File: src/rtl/nn_seq_pkg.sv
// Shared types and constants for the neural_network sequencer.
//   state_t      : sequencer FSM states
//   *_DEF        : default geometry and the index widths derived from it
//   PERF_W       : width of the optional busy-cycle counter
package nn_seq_pkg;

    localparam int unsigned LAYER_SIZE_DEF  = 4;
    localparam int unsigned LAYER_DEPTH_DEF = 4;
    localparam int unsigned NODE_W_DEF      = $clog2(LAYER_SIZE_DEF);
    localparam int unsigned LAYER_W_DEF     = $clog2(LAYER_DEPTH_DEF);
    localparam int unsigned PERF_W          = 32;

    // StAbort is the single clean-up cycle that strobes nn_rst before IDLE.
    typedef enum logic [2:0] {
        StIdle,
        StLoadW,
        StClear,
        StFeed,
        StRun,
        StDrain,
        StAbort
    } state_t;

endpackage

File: src/rtl/nn_idx_counter.sv
// Two-dimensional layer/node index counter shared by weight load, input feed
// and result drain.
//   clk, rst   : clock, asynchronous active-high reset
//   clr        : synchronous clear to (0,0); wins over en
//   en         : advance node by one; a node wrap advances the layer
//   layer/node : current index
//   node_last  : node == LAYER_SIZE-1
//   last       : layer == LAYER_DEPTH-1 and node == LAYER_SIZE-1
module nn_idx_counter
    import nn_seq_pkg::*;
#(
    parameter int unsigned LAYER_SIZE  = LAYER_SIZE_DEF,
    parameter int unsigned LAYER_DEPTH = LAYER_DEPTH_DEF
) (
    input  logic                           clk,
    input  logic                           rst,
    input  logic                           clr,
    input  logic                           en,
    output logic [$clog2(LAYER_DEPTH)-1:0] layer,
    output logic [$clog2(LAYER_SIZE)-1:0]  node,
    output logic                           node_last,
    output logic                           last
);

    logic [$clog2(LAYER_DEPTH)-1:0] layer_q;
    logic [$clog2(LAYER_SIZE)-1:0]  node_q;

    // Both dimensions are powers of two, so natural binary wrap is the modulo.
    always_ff @(posedge clk or posedge rst) begin
        if (rst) begin
            layer_q <= '0;
            node_q  <= '0;
        end else if (clr) begin
            layer_q <= '0;
            node_q  <= '0;
        end else if (en) begin
            node_q <= node_q + 1'b1;
            if (&node_q) begin
                layer_q <= layer_q + 1'b1;
            end
        end
    end

    assign layer     = layer_q;
    assign node      = node_q;
    assign node_last = &node_q;
    assign last      = (&node_q) & (&layer_q);

endmodule

File: src/rtl/nn_sequencer.sv
// Sequencer driving one neural_network datapath through a full inference:
// optional weight load, state clear, input feed, compute wait, result drain.
// Optional macro NNSEQ_PERF_CNT_EN adds the cycle_count output.
//   clk, rst                 : clock, asynchronous active-high reset
//   start, load_w, abort     : control; start/load_w sampled only in IDLE
//   busy, done               : status; done pulses after the last result
//   w_valid/w_ready/w_data   : weight stream in
//   x_valid/x_ready/x_data   : input stream in
//   y_valid/y_ready/y_data   : result stream out
//   nn_rst, nn_write_enable, nn_input_select, nn_layer, nn_node, nn_x : to datapath
//   nn_y                     : datapath result word, selected by nn_node
//   cycle_count              : busy cycles of the current/last run (macro only)
module nn_sequencer
    import nn_seq_pkg::*;
#(
    parameter int unsigned LAYER_SIZE  = LAYER_SIZE_DEF,
    parameter int unsigned LAYER_DEPTH = LAYER_DEPTH_DEF,
    parameter int unsigned BIT_SIZE    = 16,
    parameter int unsigned PIPE_LAT    = 4
) (
    input  logic                           clk,
    input  logic                           rst,
    input  logic                           start,
    input  logic                           load_w,
    input  logic                           abort,
    output logic                           busy,
    output logic                           done,
    input  logic                           w_valid,
    output logic                           w_ready,
    input  logic [BIT_SIZE-1:0]            w_data,
    input  logic                           x_valid,
    output logic                           x_ready,
    input  logic [BIT_SIZE-1:0]            x_data,
    output logic                           y_valid,
    input  logic                           y_ready,
    output logic [BIT_SIZE-1:0]            y_data,
    output logic                           nn_rst,
    output logic                           nn_write_enable,
    output logic                           nn_input_select,
    output logic [$clog2(LAYER_DEPTH)-1:0] nn_layer,
    output logic [$clog2(LAYER_SIZE)-1:0]  nn_node,
    output logic [BIT_SIZE-1:0]            nn_x,
    input  logic [BIT_SIZE-1:0]            nn_y
`ifdef NNSEQ_PERF_CNT_EN
    ,
    output logic [PERF_W-1:0]              cycle_count
`endif
);

    localparam int unsigned RUN_W = $clog2(PIPE_LAT + 1);

    state_t state_q, state_d;

    logic                           abort_take;
    logic                           hs_w, hs_x, hs_y;
    logic                           run_exit;
    logic [RUN_W-1:0]               run_cnt_q;
    logic                           idx_clr, idx_en;
    logic [$clog2(LAYER_DEPTH)-1:0] idx_layer;
    logic [$clog2(LAYER_SIZE)-1:0]  idx_node;
    logic                           idx_node_last, idx_last;

    assign busy    = (state_q != StIdle);
    assign w_ready = (state_q == StLoadW);
    assign x_ready = (state_q == StFeed);
    assign y_valid = (state_q == StDrain);

    // Abort outranks any handshake in the same cycle.
    assign abort_take = abort && (state_q != StIdle);
    assign hs_w       = w_valid && w_ready && !abort;
    assign hs_x       = x_valid && x_ready && !abort;
    assign hs_y       = y_valid && y_ready && !abort;
    assign run_exit   = (state_q == StRun) && (run_cnt_q == RUN_W'(1));

    // Counter is held at (0,0) outside the three streaming states.
    assign idx_clr = abort_take || (state_q inside {StIdle, StClear, StRun, StAbort});
    assign idx_en  = hs_w || hs_x || hs_y;

    nn_idx_counter #(
        .LAYER_SIZE  (LAYER_SIZE),
        .LAYER_DEPTH (LAYER_DEPTH)
    ) u_idx (
        .clk       (clk),
        .rst       (rst),
        .clr       (idx_clr),
        .en        (idx_en),
        .layer     (idx_layer),
        .node      (idx_node),
        .node_last (idx_node_last),
        .last      (idx_last)
    );

    always_comb begin
        state_d = state_q;
        case (state_q)
            StIdle:  if (start) state_d = load_w ? StLoadW : StClear;
            StLoadW: if (hs_w && idx_last) state_d = StClear;
            StClear: state_d = StFeed;
            StFeed:  if (hs_x && idx_node_last) state_d = StRun;
            StRun:   if (run_exit) state_d = StDrain;
            StDrain: if (hs_y && idx_node_last) state_d = StIdle;
            StAbort: state_d = StIdle;
            default: state_d = StIdle;
        endcase
        if (abort_take && (state_q != StAbort)) begin
            state_d = StAbort;
        end
    end

    always_ff @(posedge clk or posedge rst) begin
        if (rst) begin
            state_q <= StIdle;
        end else begin
            state_q <= state_d;
        end
    end

    // Counts down the remaining RUN cycles; RUN lasts exactly PIPE_LAT cycles.
    always_ff @(posedge clk or posedge rst) begin
        if (rst) begin
            run_cnt_q <= '0;
        end else if ((state_d == StRun) && (state_q != StRun)) begin
            run_cnt_q <= RUN_W'(PIPE_LAT);
        end else if (state_q == StRun) begin
            run_cnt_q <= run_cnt_q - 1'b1;
        end
    end

    // Datapath-facing registers. In RUN/DRAIN nn_node points one result ahead of
    // y_data so that nn_y already holds the next word when a handshake captures it.
    always_ff @(posedge clk or posedge rst) begin
        if (rst) begin
            done            <= 1'b0;
            nn_rst          <= 1'b0;
            nn_write_enable <= 1'b0;
            nn_input_select <= 1'b1;
            nn_layer        <= '0;
            nn_node         <= '0;
            nn_x            <= '0;
            y_data          <= '0;
        end else begin
            done            <= hs_y && idx_node_last;
            nn_rst          <= state_d inside {StClear, StAbort};
            nn_write_enable <= hs_w;
            nn_input_select <= !(state_d inside {StRun, StDrain});
            if (abort_take) begin
                nn_layer <= '0;
                nn_node  <= '0;
            end else if (hs_w) begin
                nn_x     <= w_data;
                nn_layer <= idx_layer;
                nn_node  <= idx_node;
            end else if (hs_x) begin
                nn_x     <= x_data;
                nn_layer <= '0;
                // The last input leaves the index at result 0, ready for DRAIN.
                nn_node  <= idx_node_last ? '0 : idx_node;
            end else if (run_exit || hs_y) begin
                y_data  <= nn_y;
                nn_node <= nn_node + 1'b1;
            end
        end
    end

`ifdef NNSEQ_PERF_CNT_EN
    always_ff @(posedge clk or posedge rst) begin
        if (rst) begin
            cycle_count <= '0;
        end else if ((state_q == StIdle) && start) begin
            cycle_count <= '0;
        end else if (busy && (cycle_count != '1)) begin
            cycle_count <= cycle_count + 1'b1;
        end
    end
`endif

endmodule

File: config.mk
export PLATFORM = ihp-sg13g2
export DESIGN_NAME = nn_sequencer
export DESIGN_NICKNAME = d
export VERILOG_FILES = /design/src/rtl/nn_seq_pkg.sv /design/src/rtl/nn_idx_counter.sv /design/src/rtl/nn_sequencer.sv
export SDC_FILE = /design/constraint.sdc
export NUM_CORES = 1
export LEC_CHECK = 0
export BUFFER_PORTS_ARGS = -buffer_cell sg13g2_buf_2
export CORE_MARGIN = 17
export CORE_UTILIZATION = 40
export DETAILED_ROUTE_END_ITERATION = 7
export GPL_TIMING_DRIVEN = 0
export PLACE_DENSITY = 0.65
export SLEW_MARGIN = 10
export SYNTH_ARGS = -nofsm -noshare
export SYNTH_HDL_FRONTEND = slang
export SYNTH_SLANG_ARGS = --single-unit
export TNS_END_PERCENT = 100
File: constraint.sdc
create_clock -name clk -period 3.55 [get_ports clk]
set_input_delay 0.355 -clock clk [delete_from_list [all_inputs] [get_ports clk]]
set_output_delay 0.355 -clock clk [all_outputs]
set_load 0.02 [all_outputs]
==> results of run 1 <==
[registers in the layout (all words and copies together), names as in the netlist, 2 cells and up]
name and cells:
u_idx.node 2, state_q 3, y_data 16, u_idx.layer 2, nn_layer 2, nn_node 2, nn_x 16, run_cnt_q 3
[path summary, 6_finish.rpt]
path / cells after the start / end / slack [ns] / from
min in group asynchronous: 2 / y_data[9] / 0.37 / rst
max in group asynchronous: 5 / done / 2.38 / rst
max reg2reg: 9 / nn_x[5] / 1.66 / state_q[0]
min reg2reg: 2 / nn_layer[1] / 0.32 / nn_layer[1]
min: 2 / y_data[4] / 0.32 / nn_y[4]
max: 9 / nn_x[5] / 1.66 / state_q[0]
[logic make-up (layout without fill, tap and decap cells)]
family / Yosys count / after routing / synth area share (%)
simple gates: 54 / 54 / 11.8
flops: 50 / 50 / 55.2
mux: 49 / 49 / 20.3
buf+inv: 22 / 151 / 6.38
compound gates: 18 / 18 / 4.00
xor+xnor: 7 / 7 / 2.29
[worst max-delay path, delay by kind of cell (launching register included)]
| family | cells | cell delay, ns |
|---|---|---|
| buf+inv | 6 | 0.94 |
| mux | 1 | 0.22 |
| flops | 1 | 0.22 |
| simple gates | 2 | 0.41 |
[power by group]
part | total (mW) | internal, mW | switching, mW
combinational | 0.679 | 0.350 | 0.329
sequential | 1.15 | 1.08 | 0.0765
clock | 0.222 | 0.0985 | 0.124
[cell type report]
type | instances | area (sq um) | area share, %
Buffer | 10 | 218 | 3.88
Clock buffer | 9 | 131 | 2.33
Clock inverter | 6 | 32.7 | 0.583
Inverter | 12 | 65.3 | 1.17
Multi-Input combinational cell | 128 | 1700 | 30.4
Sequential cell | 50 | 2450 | 43.7
Timing Repair Buffer | 114 | 1010 | 17.9
[placed cells by master, fill, tap and decap left out, types with 3 or more instances in the layout]
cell        n
mux2_2      7
buf_2     101
a22oi_1     5
xnor2_1     3
and2_1      8
dfrbpq_1   50
buf_4      11
nor2_1     13
nand2_1     6
nand2b_1    6
inv_1      18
and3_1      3
nor2b_1     3
buf_8       3
buf_1      16
nand3_1     3
xor2_1      4
o21ai_1    10
mux2_1     42
[cell usage after synthesis]
| cell | instances |
|---|---|
| nor3_1 | 1 |
| a21oi_1 | 2 |
| buf_2 | 3 |
| a221oi_1 | 1 |
| dfrbpq_1 | 50 |
| inv_1 | 12 |
| xor2_1 | 4 |
| nor2b_1 | 3 |
| nor2_1 | 13 |
| nand4_1 | 1 |
| nand2_1 | 6 |
| nand3_1 | 3 |
| and3_1 | 3 |
| or3_2 | 1 |
| xnor2_1 | 3 |
| buf_8 | 3 |
| o21ai_1 | 10 |
| nor3_2 | 1 |
| or2_2 | 1 |
| nand2b_1 | 6 |
| buf_4 | 2 |
| a22oi_1 | 5 |
| buf_16 | 2 |
| nor4_2 | 2 |
| mux2_2 | 7 |
| mux2_1 | 42 |
| or2_1 | 1 |
| and4_1 | 1 |
| nor4_1 | 1 |
| and2_1 | 8 |
| nand3b_1 | 2 |
[routing by layer]
layer	GRT usage, %	vias to the layer above	routed length (um)
Metal3	9.72	2	3920
Metal1	-	986	-
Metal4	0	0	7
Metal2	16.6	830	5140
Metal5	0	-	0
==> results.yml, run 1 <==
status:
  status: "complete, no violations"
clock_tree:
  cts_setup_buffers: 0
  cts_max_path_buffers: 2
  root_buffer: "buf_4"
  clkTransAtPathRegs_ns: 0.05
  clock_latency_ns: 0.24
  cts_tree: "done"
  cts_resized: 0
  cts_max_level: 3
  tritoncts.num_buffers: 9
  ctsHoldBuffers: 0
  clock_sinks: 50
critical_path:
  slowest_stage: "dfrbpq_1"
  max_stage_delay_ns: 0.22
  cp_common_cell: "buf_1"
  cp_cell_sequence: "buf_16 -> buf_1 -> nor2b_1 -> and3_1 -> buf_4 -> buf_1 -> buf_2 -> buf_1 -> mux2_1"
  critPathKind: "register to register"
  cp.required_ns: 3.67
  start_kind: "register"
  endpoint_kind: "register"
  crit_arrival_ns: 2.01
  crit_fanout: 8
die:
  die_y_um: 139
  initial_core_util_pct: 41.5
  rows: 27
  fp.coreArea_sq_mm: 0.0107
  tapCellCount: 0
  pin_count: 100
  dieArea_sq_mm: 0.0194
  die_x_um: 139
worst_hold_path:
  holdCritPathClass: "primary input to register"
logic_synthesis:
  yosysWarningCount: 1
  yosysSeqAreaShare_pct: 55.2
  ys_types: 31
  synth.area.top_cells: "dfrbpq_1 55%, mux2_1 17%, mux2_2 3.1%"
  synthesis.area_sq_mm: 0.00444
  ys_seq_elements: 50
  synth_top_area_share_pct: 55.2
  synth_nets: 256
  yosysTopAreaCell: "dfrbpq_1"
  synth.avg_cell_area_sq_um: 22.2
  synth_cells: 200
layout:
  utilization_pct: 52.5
  num-nets-final: 381
  syn_to_final_growth_pct: 26.3
  stdcell_count: 329
  stdcell_area_sq_mm: 0.00560
  layout-drive-gt1-share_pct: 39.2
  diodes: 0
  fillers: 623
grt:
  antenna_found_initial: 0
  grt_remaining_overflow: 0
  grt_pass1_wl_um: 13600
  grt_usage_pct: 6.36
  grt_pass1_vias: 1992
  grt_max_degree: 9
timing:
  clock.fmax_ghz: 0.528
  finalSetupTns_ns: 0
  worst_pin_slew_ns: 0.251
  setup_ws_ns: 1.66
  post-route-period-util_pct: 53.3
  finalHoldViolations: 0
  rsz0062_at_grt: "false"
  fanout_violations: 0
  timing.slew.headroom_pct: 90.0
  clock_skew_ns: 0.00750
  timing.hold.ws_ns: 0.318
  setup_violations: 0
  fin_crit_ns: 1.89
  drv_slew: 0
detailed_routing:
  vias_per_cell: 5.53
  drtIter0Drc: 57
  firstDrtPassIters: 4
  wl_per_cell_um: 27.6
  routed_wl_um: 9070
  vias: 1818
  drt.antenna.violating_nets: 0
  drc: 0
pwr:
  vdd_drop_max_mv: 2.19
  p_leak_nw: 349
  powerDensity_mw_per_mm2: 367
  total_power_mw: 2.06
run:
  maxCapViolCount: 0
placement:
  dpl_cell_area_sq_mm: 0.00544
  pre_cts_ws_ns: 1.68
  gp_congestion: 0.503
  hpwl_um: 7400
  dp.cells: 314
  io_buffers: 98
(Power assumes the default switching activity.)
==> run 2: changes to the inputs <==
PLACE_DENSITY = 0.68   (was 0.65)
clock period = 1.7 ns   (was 3.55 ns; I/O delays follow)
==> results.yml, run 2 (synthesis gave the netlist of run 1 again) <==
timing:
  fanout_violations: 0
  post-route-period-util_pct: 92.3
  rsz0062_at_grt: "false"
  clock_skew_ns: 0.00543
  fin_crit_ns: 1.57
  worst_pin_slew_ns: 0.230
  clock.fmax_ghz: 0.638
  setup_violations: 0
  setup_ws_ns: 0.132
  timing.slew.headroom_pct: 90.8
  finalHoldViolations: 0
  drv_slew: 0
placement:
  io_buffers: 98
  gp_congestion: 0.499
  dpl_cell_area_sq_mm: 0.00544
  hpwl_um: 7310
  pre_cts_ws_ns: -0.182
layout:
  syn_to_final_growth_pct: 27.3
  num-nets-final: 385
  layout-drive-gt1-share_pct: 40.5
  layout_common_cells: "106 x buf_2, 50 x dfrbpq_1, 42 x mux2_1"
  final_common_cell: "buf_2"
  stdcell_area_sq_mm: 0.00565
  diodes: 0
  reg_top3: "nn_x: 16 flops, y_data: 16 flops"
grt:
  grt_remaining_overflow: 0
  grt_pass1_wl_um: 13900
  grt_max_degree: 9
  grt_busiest_layer: "Metal2"
  grt_pass1_vias: 2004
  antenna_found_initial: 0
  metal3_usage_pct: 9.47
  grt_use_metal2_pct: 17.6
  grt_usage_pct: 6.54
  use_metal4_pct: 0.144
clock_tree:
  cts_max_path_buffers: 2
  clkTransAtPathRegs_ns: 0.05
  ctsHoldBuffers: 0
  tritoncts.num_buffers: 9
  clock_sinks: 50
  clock_latency_ns: 0.23
  root_buffer: "buf_4"
  cts_tree: "done"
  cts_max_level: 3
critical_path:
  critPathKind: "register to register"
  endpoint_kind: "register"
  cp.required_ns: 1.82
  start_kind: "register"
  r2r_cells: 9
  crit_fanout: 8
  crit_arrival_ns: 1.69
detailed_routing:
  vias: 1820
  vias_per_cell: 5.47
  drc: 0
  routed_wl_um: 9110
  drt.antenna.violating_nets: 0
  drtIter0Drc: 38
  firstDrtPassIters: 4
  wl_per_cell_um: 27.4
worst_hold_path:
  holdCritPathClass: "primary input to register"
  hold_path_depth: 2
die:
  rows: 27
  die_x_um: 139
  die_y_um: 139
  fp.coreArea_sq_mm: 0.0107
  tapCellCount: 0
  dieArea_sq_mm: 0.0194
  initial_core_util_pct: 41.5
  pin_count: 100
run:
  maxCapViolCount: 0
pwr:
  powerDensity_mw_per_mm2: 762
  p_leak_nw: 347
  vdd_drop_max_mv: 5.79
status:
  status: "complete, no violations"
==> run 2: changes by cell type in the layout (fill, tap and decap cells not counted), sizes merged <==
| cell | previous run | this run |
|---|---|---|
| buf | 133 | 137 |
==> run 2: repair_timing <==
| action | 4_1_cts | 5_1_grt |
|---|---|---|
| setup endpoints to repair | 8 | 15 |
| setup buffers | 0 | 4 |
| resized for setup | 3 | 2 |
| pin swaps | 0 | 1 |
==> run 2: final cells by class <==
class / instances / area (sq um)
buffer: 10 / 218
clock buffer: 9 / 131
clock inverter: 6 / 32.7
fill: 622 / 5030
inverter: 12 / 65.3
multi-input combinational: 128 / 1710
sequential: 50 / 2450
timing repair buffer: 118 / 1040
==> run 2: worst max-delay path: stages (launching register included) <==
cell      delay, ns
dfrbpq_1       0.22
buf_16         0.09
buf_2          0.11
nor2b_2        0.14
and3_1         0.16
buf_4          0.11
buf_2          0.15
buf_2          0.13
buf_2          0.15
mux2_1         0.19
==> run 2: per-layer routing <==
layer	vias up	wire [um]
Metal1	990	-
Metal2	817	5320
Metal3	13	3680
Metal4	0	114
Metal5	-	0
==> run 2: worst paths after layout <==
check,startpoint,end,slack [ns]
min in group asynchronous,rst,state_q[2],0.33
min reg2reg,nn_layer[0],nn_layer[0],0.31
min,nn_y[8],y_data[8],0.13
max,state_q[0],nn_x[8],0.13
max in group asynchronous,rst,u_idx.node[1],0.80
max reg2reg,state_q[0],nn_x[8],0.13
==> run 2: stage by stage <==
step                cells  TNS, ns  utilization [%]  total power [mW]  hold slack (ns)
finish                333        0             52.9              4.30            0.134
global route          333        0             52.9              4.51            0.104
CTS                   329        0             52.5              4.34            0.126
detailed placement    314    -1.41             51.0              3.87            0.295
global placement      298        0             49.9              3.83            0.291
floorplan             200        0                -              3.33            0.291
==> run 2: report_power, final <==
part	switching, mW	internal (mW)	total (mW)
Combinational	0.686	0.741	1.43
Clock	0.261	0.206	0.467
Sequential	0.159	2.25	2.41
==> run 3: changes to the inputs <==
--- a/config.mk
+++ b/config.mk
@@ -9,6 +9,6 @@
 export CORE_MARGIN = 17
-export CORE_UTILIZATION = 40
+export CORE_UTILIZATION = 45
 export DETAILED_ROUTE_END_ITERATION = 7
 export GPL_TIMING_DRIVEN = 0
-export PLACE_DENSITY = 0.68
+export PLACE_DENSITY = 0.75
 export SLEW_MARGIN = 10
--- a/constraint.sdc
+++ b/constraint.sdc
@@ -3,2 +3,2 @@
 set_output_delay 0.17 -clock clk [all_outputs]
-set_load 0.02 [all_outputs]
+set_load 0.1 [all_outputs]
==> results.yml, run 3 (synthesis gave the netlist of run 1 again) <==
detailed_routing:
  drc: 0
  metal2_length_um: 4980
  wl_metal4_um: 133
  firstDrtPassIters: 4
  vias: 1845
  drt.antenna.violating_nets: 0
  routed-wl-metal3_um: 3950
  vias_per_cell: 5.57
  routed_wl_um: 9060
  drtIter0Drc: 86
  wl_per_cell_um: 27.4
clock_tree:
  clkTransAtPathRegs_ns: 0.05
  cts_max_path_buffers: 2
  clock_latency_ns: 0.23
  root_buffer: "buf_4"
  tritoncts.num_buffers: 9
  clock_sinks: 50
  cts_max_level: 3
  cts_tree: "done"
grt:
  grt_remaining_overflow: 0
  grt_usage_pct: 6.97
  grt_pass1_vias: 1988
  antenna_found_initial: 0
  grt_max_degree: 9
  grt_pass1_wl_um: 13600
critical_path:
  crit_fanout: 8
  crit_cells: 9
  worst-path-buf-inv: 6
  start_kind: "register"
  r2r_end: "nn_x[11]"
  r2r_cells: 9
  slowest_stage: "dfrbpq_1"
  cp_cell_sequence: "buf_16 -> buf_2 -> nor2b_2 -> and3_1 -> buf_4 -> buf_2 -> buf_2 -> buf_2 -> mux2_1"
  cp.required_ns: 1.82
  r2r_slack_ns: 0.13
  max_stage_delay_ns: 0.22
  r2r-start: "state_q[0]"
  critPathKind: "register to register"
  crit_arrival_ns: 1.69
  endpoint_kind: "register"
  path_delay_family: "buffers and inverters"
  cp_common_cell: "buf_2"
pwr:
  total_power_mw: 5.56
  powerDensity_mw_per_mm2: 987
  p_leak_nw: 266
  vdd_drop_max_mv: 18.1
timing:
  finalSetupTns_ns: 0
  timing.slew.headroom_pct: 90.8
  post-route-period-util_pct: 92.4
  drv_slew: 0
  fanout_violations: 0
  clock_skew_ns: 0.00533
  clock.fmax_ghz: 0.637
  worst_pin_slew_ns: 0.232
  timing.hold.ws_ns: 0.133
  setup_violations: 0
  rsz0062_at_grt: "false"
  setup_ws_ns: 0.130
  finalHoldViolations: 0
  fin_crit_ns: 1.57
placement:
  io_buffers: 98
  pre_cts_ws_ns: -0.178
  gp_congestion: 0.499
  hpwl_um: 7470
layout:
  layout_common_cells: "105 x buf_2, 50 x dfrbpq_1, 42 x mux2_1"
  reg_top3: "nn_x: 16 flops, y_data: 16 flops"
  diodes: 0
  utilization_pct: 60.3
  final_common_cell: "buf_2"
  num-nets-final: 383
  layout-drive-gt1-share_pct: 40.5
  syn_to_final_growth_pct: 26.9
die:
  fp.coreArea_sq_mm: 0.00934
  die_y_um: 133
  die_x_um: 133
  dieArea_sq_mm: 0.0178
  rows: 25
  tapCellCount: 0
  initial_core_util_pct: 47.5
  pin_count: 100
worst_hold_path:
  holdCritPathClass: "primary input to register"
  min-delay-start: "nn_y[0]"
  hold_path_depth: 2
  min_to: "y_data[0]"
status:
  status: "complete, no violations"
run:
  maxCapViolCount: 0
## run 3: changes by cell type in the layout (fill, tap and decap cells not counted)
cell | before | now
buf_1 | 15 | 14
buf_2 | 106 | 105
## run 3: worst max path at each step
stage / from / endpoint / slack [ns]
floorplan: state_q[0] / state_q[0] / 0.34
global placement: rst / u_idx.layer[1] / 0.07
detailed placement: state_q[0] / nn_x[11] / -0.18
CTS: state_q[0] / nn_x[11] / 0.05
global route: state_q[0] / nn_x[8] / 0.05
finish: state_q[0] / nn_x[11] / 0.13
## run 3: stage by stage
stage	instance area, sq um	cells
2_1_floorplan	4440	200
3_3_place_gp	5330	298
3_5_place_dp	5440	314
4_1_cts	5610	329
5_1_grt	5630	331
6_report	5630	331
## run 3: layout make-up
cell class / count / area, sq um
timing repair buffer: 116 / 1030
buffer: 10 / 218
clock inverter: 6 / 32.7
sequential: 50 / 2450
clock buffer: 9 / 131
fill: 502 / 3710
inverter: 12 / 65.3
multi-input combinational: 128 / 1710
## run 3: routing by layer
layer	track usage [%]	vias up	part of all wire, %
Metal1	-	988	-
Metal2	18.2	833	55
Metal3	10.6	24	44
Metal4	0	0	1.5
Metal5	0	-	0
## run 3: timing repair
action / 4_1_cts / 5_1_grt
gates cloned: 0 / 0
setup endpoints to repair: 8 / 16
hold buffers: 0 / 0
setup buffers: 0 / 2
resized for setup: 3 / 2
## run 3: worst register-to-register path, stage by stage (launching register included)
cell and delay [ns]:
dfrbpq_1 0.22, buf_16 0.09, buf_2 0.11, nor2b_2 0.15, and3_1 0.17, buf_4 0.11
buf_2 0.14, buf_2 0.13, buf_2 0.15, mux2_1 0.19
## run 3: power breakdown
part           switching, mW  internal (mW)  total [mW]
combinational           1.93          0.750        2.68
sequential             0.162           2.25        2.41
clock                  0.260          0.206       0.466
total                   2.35           3.21        5.56
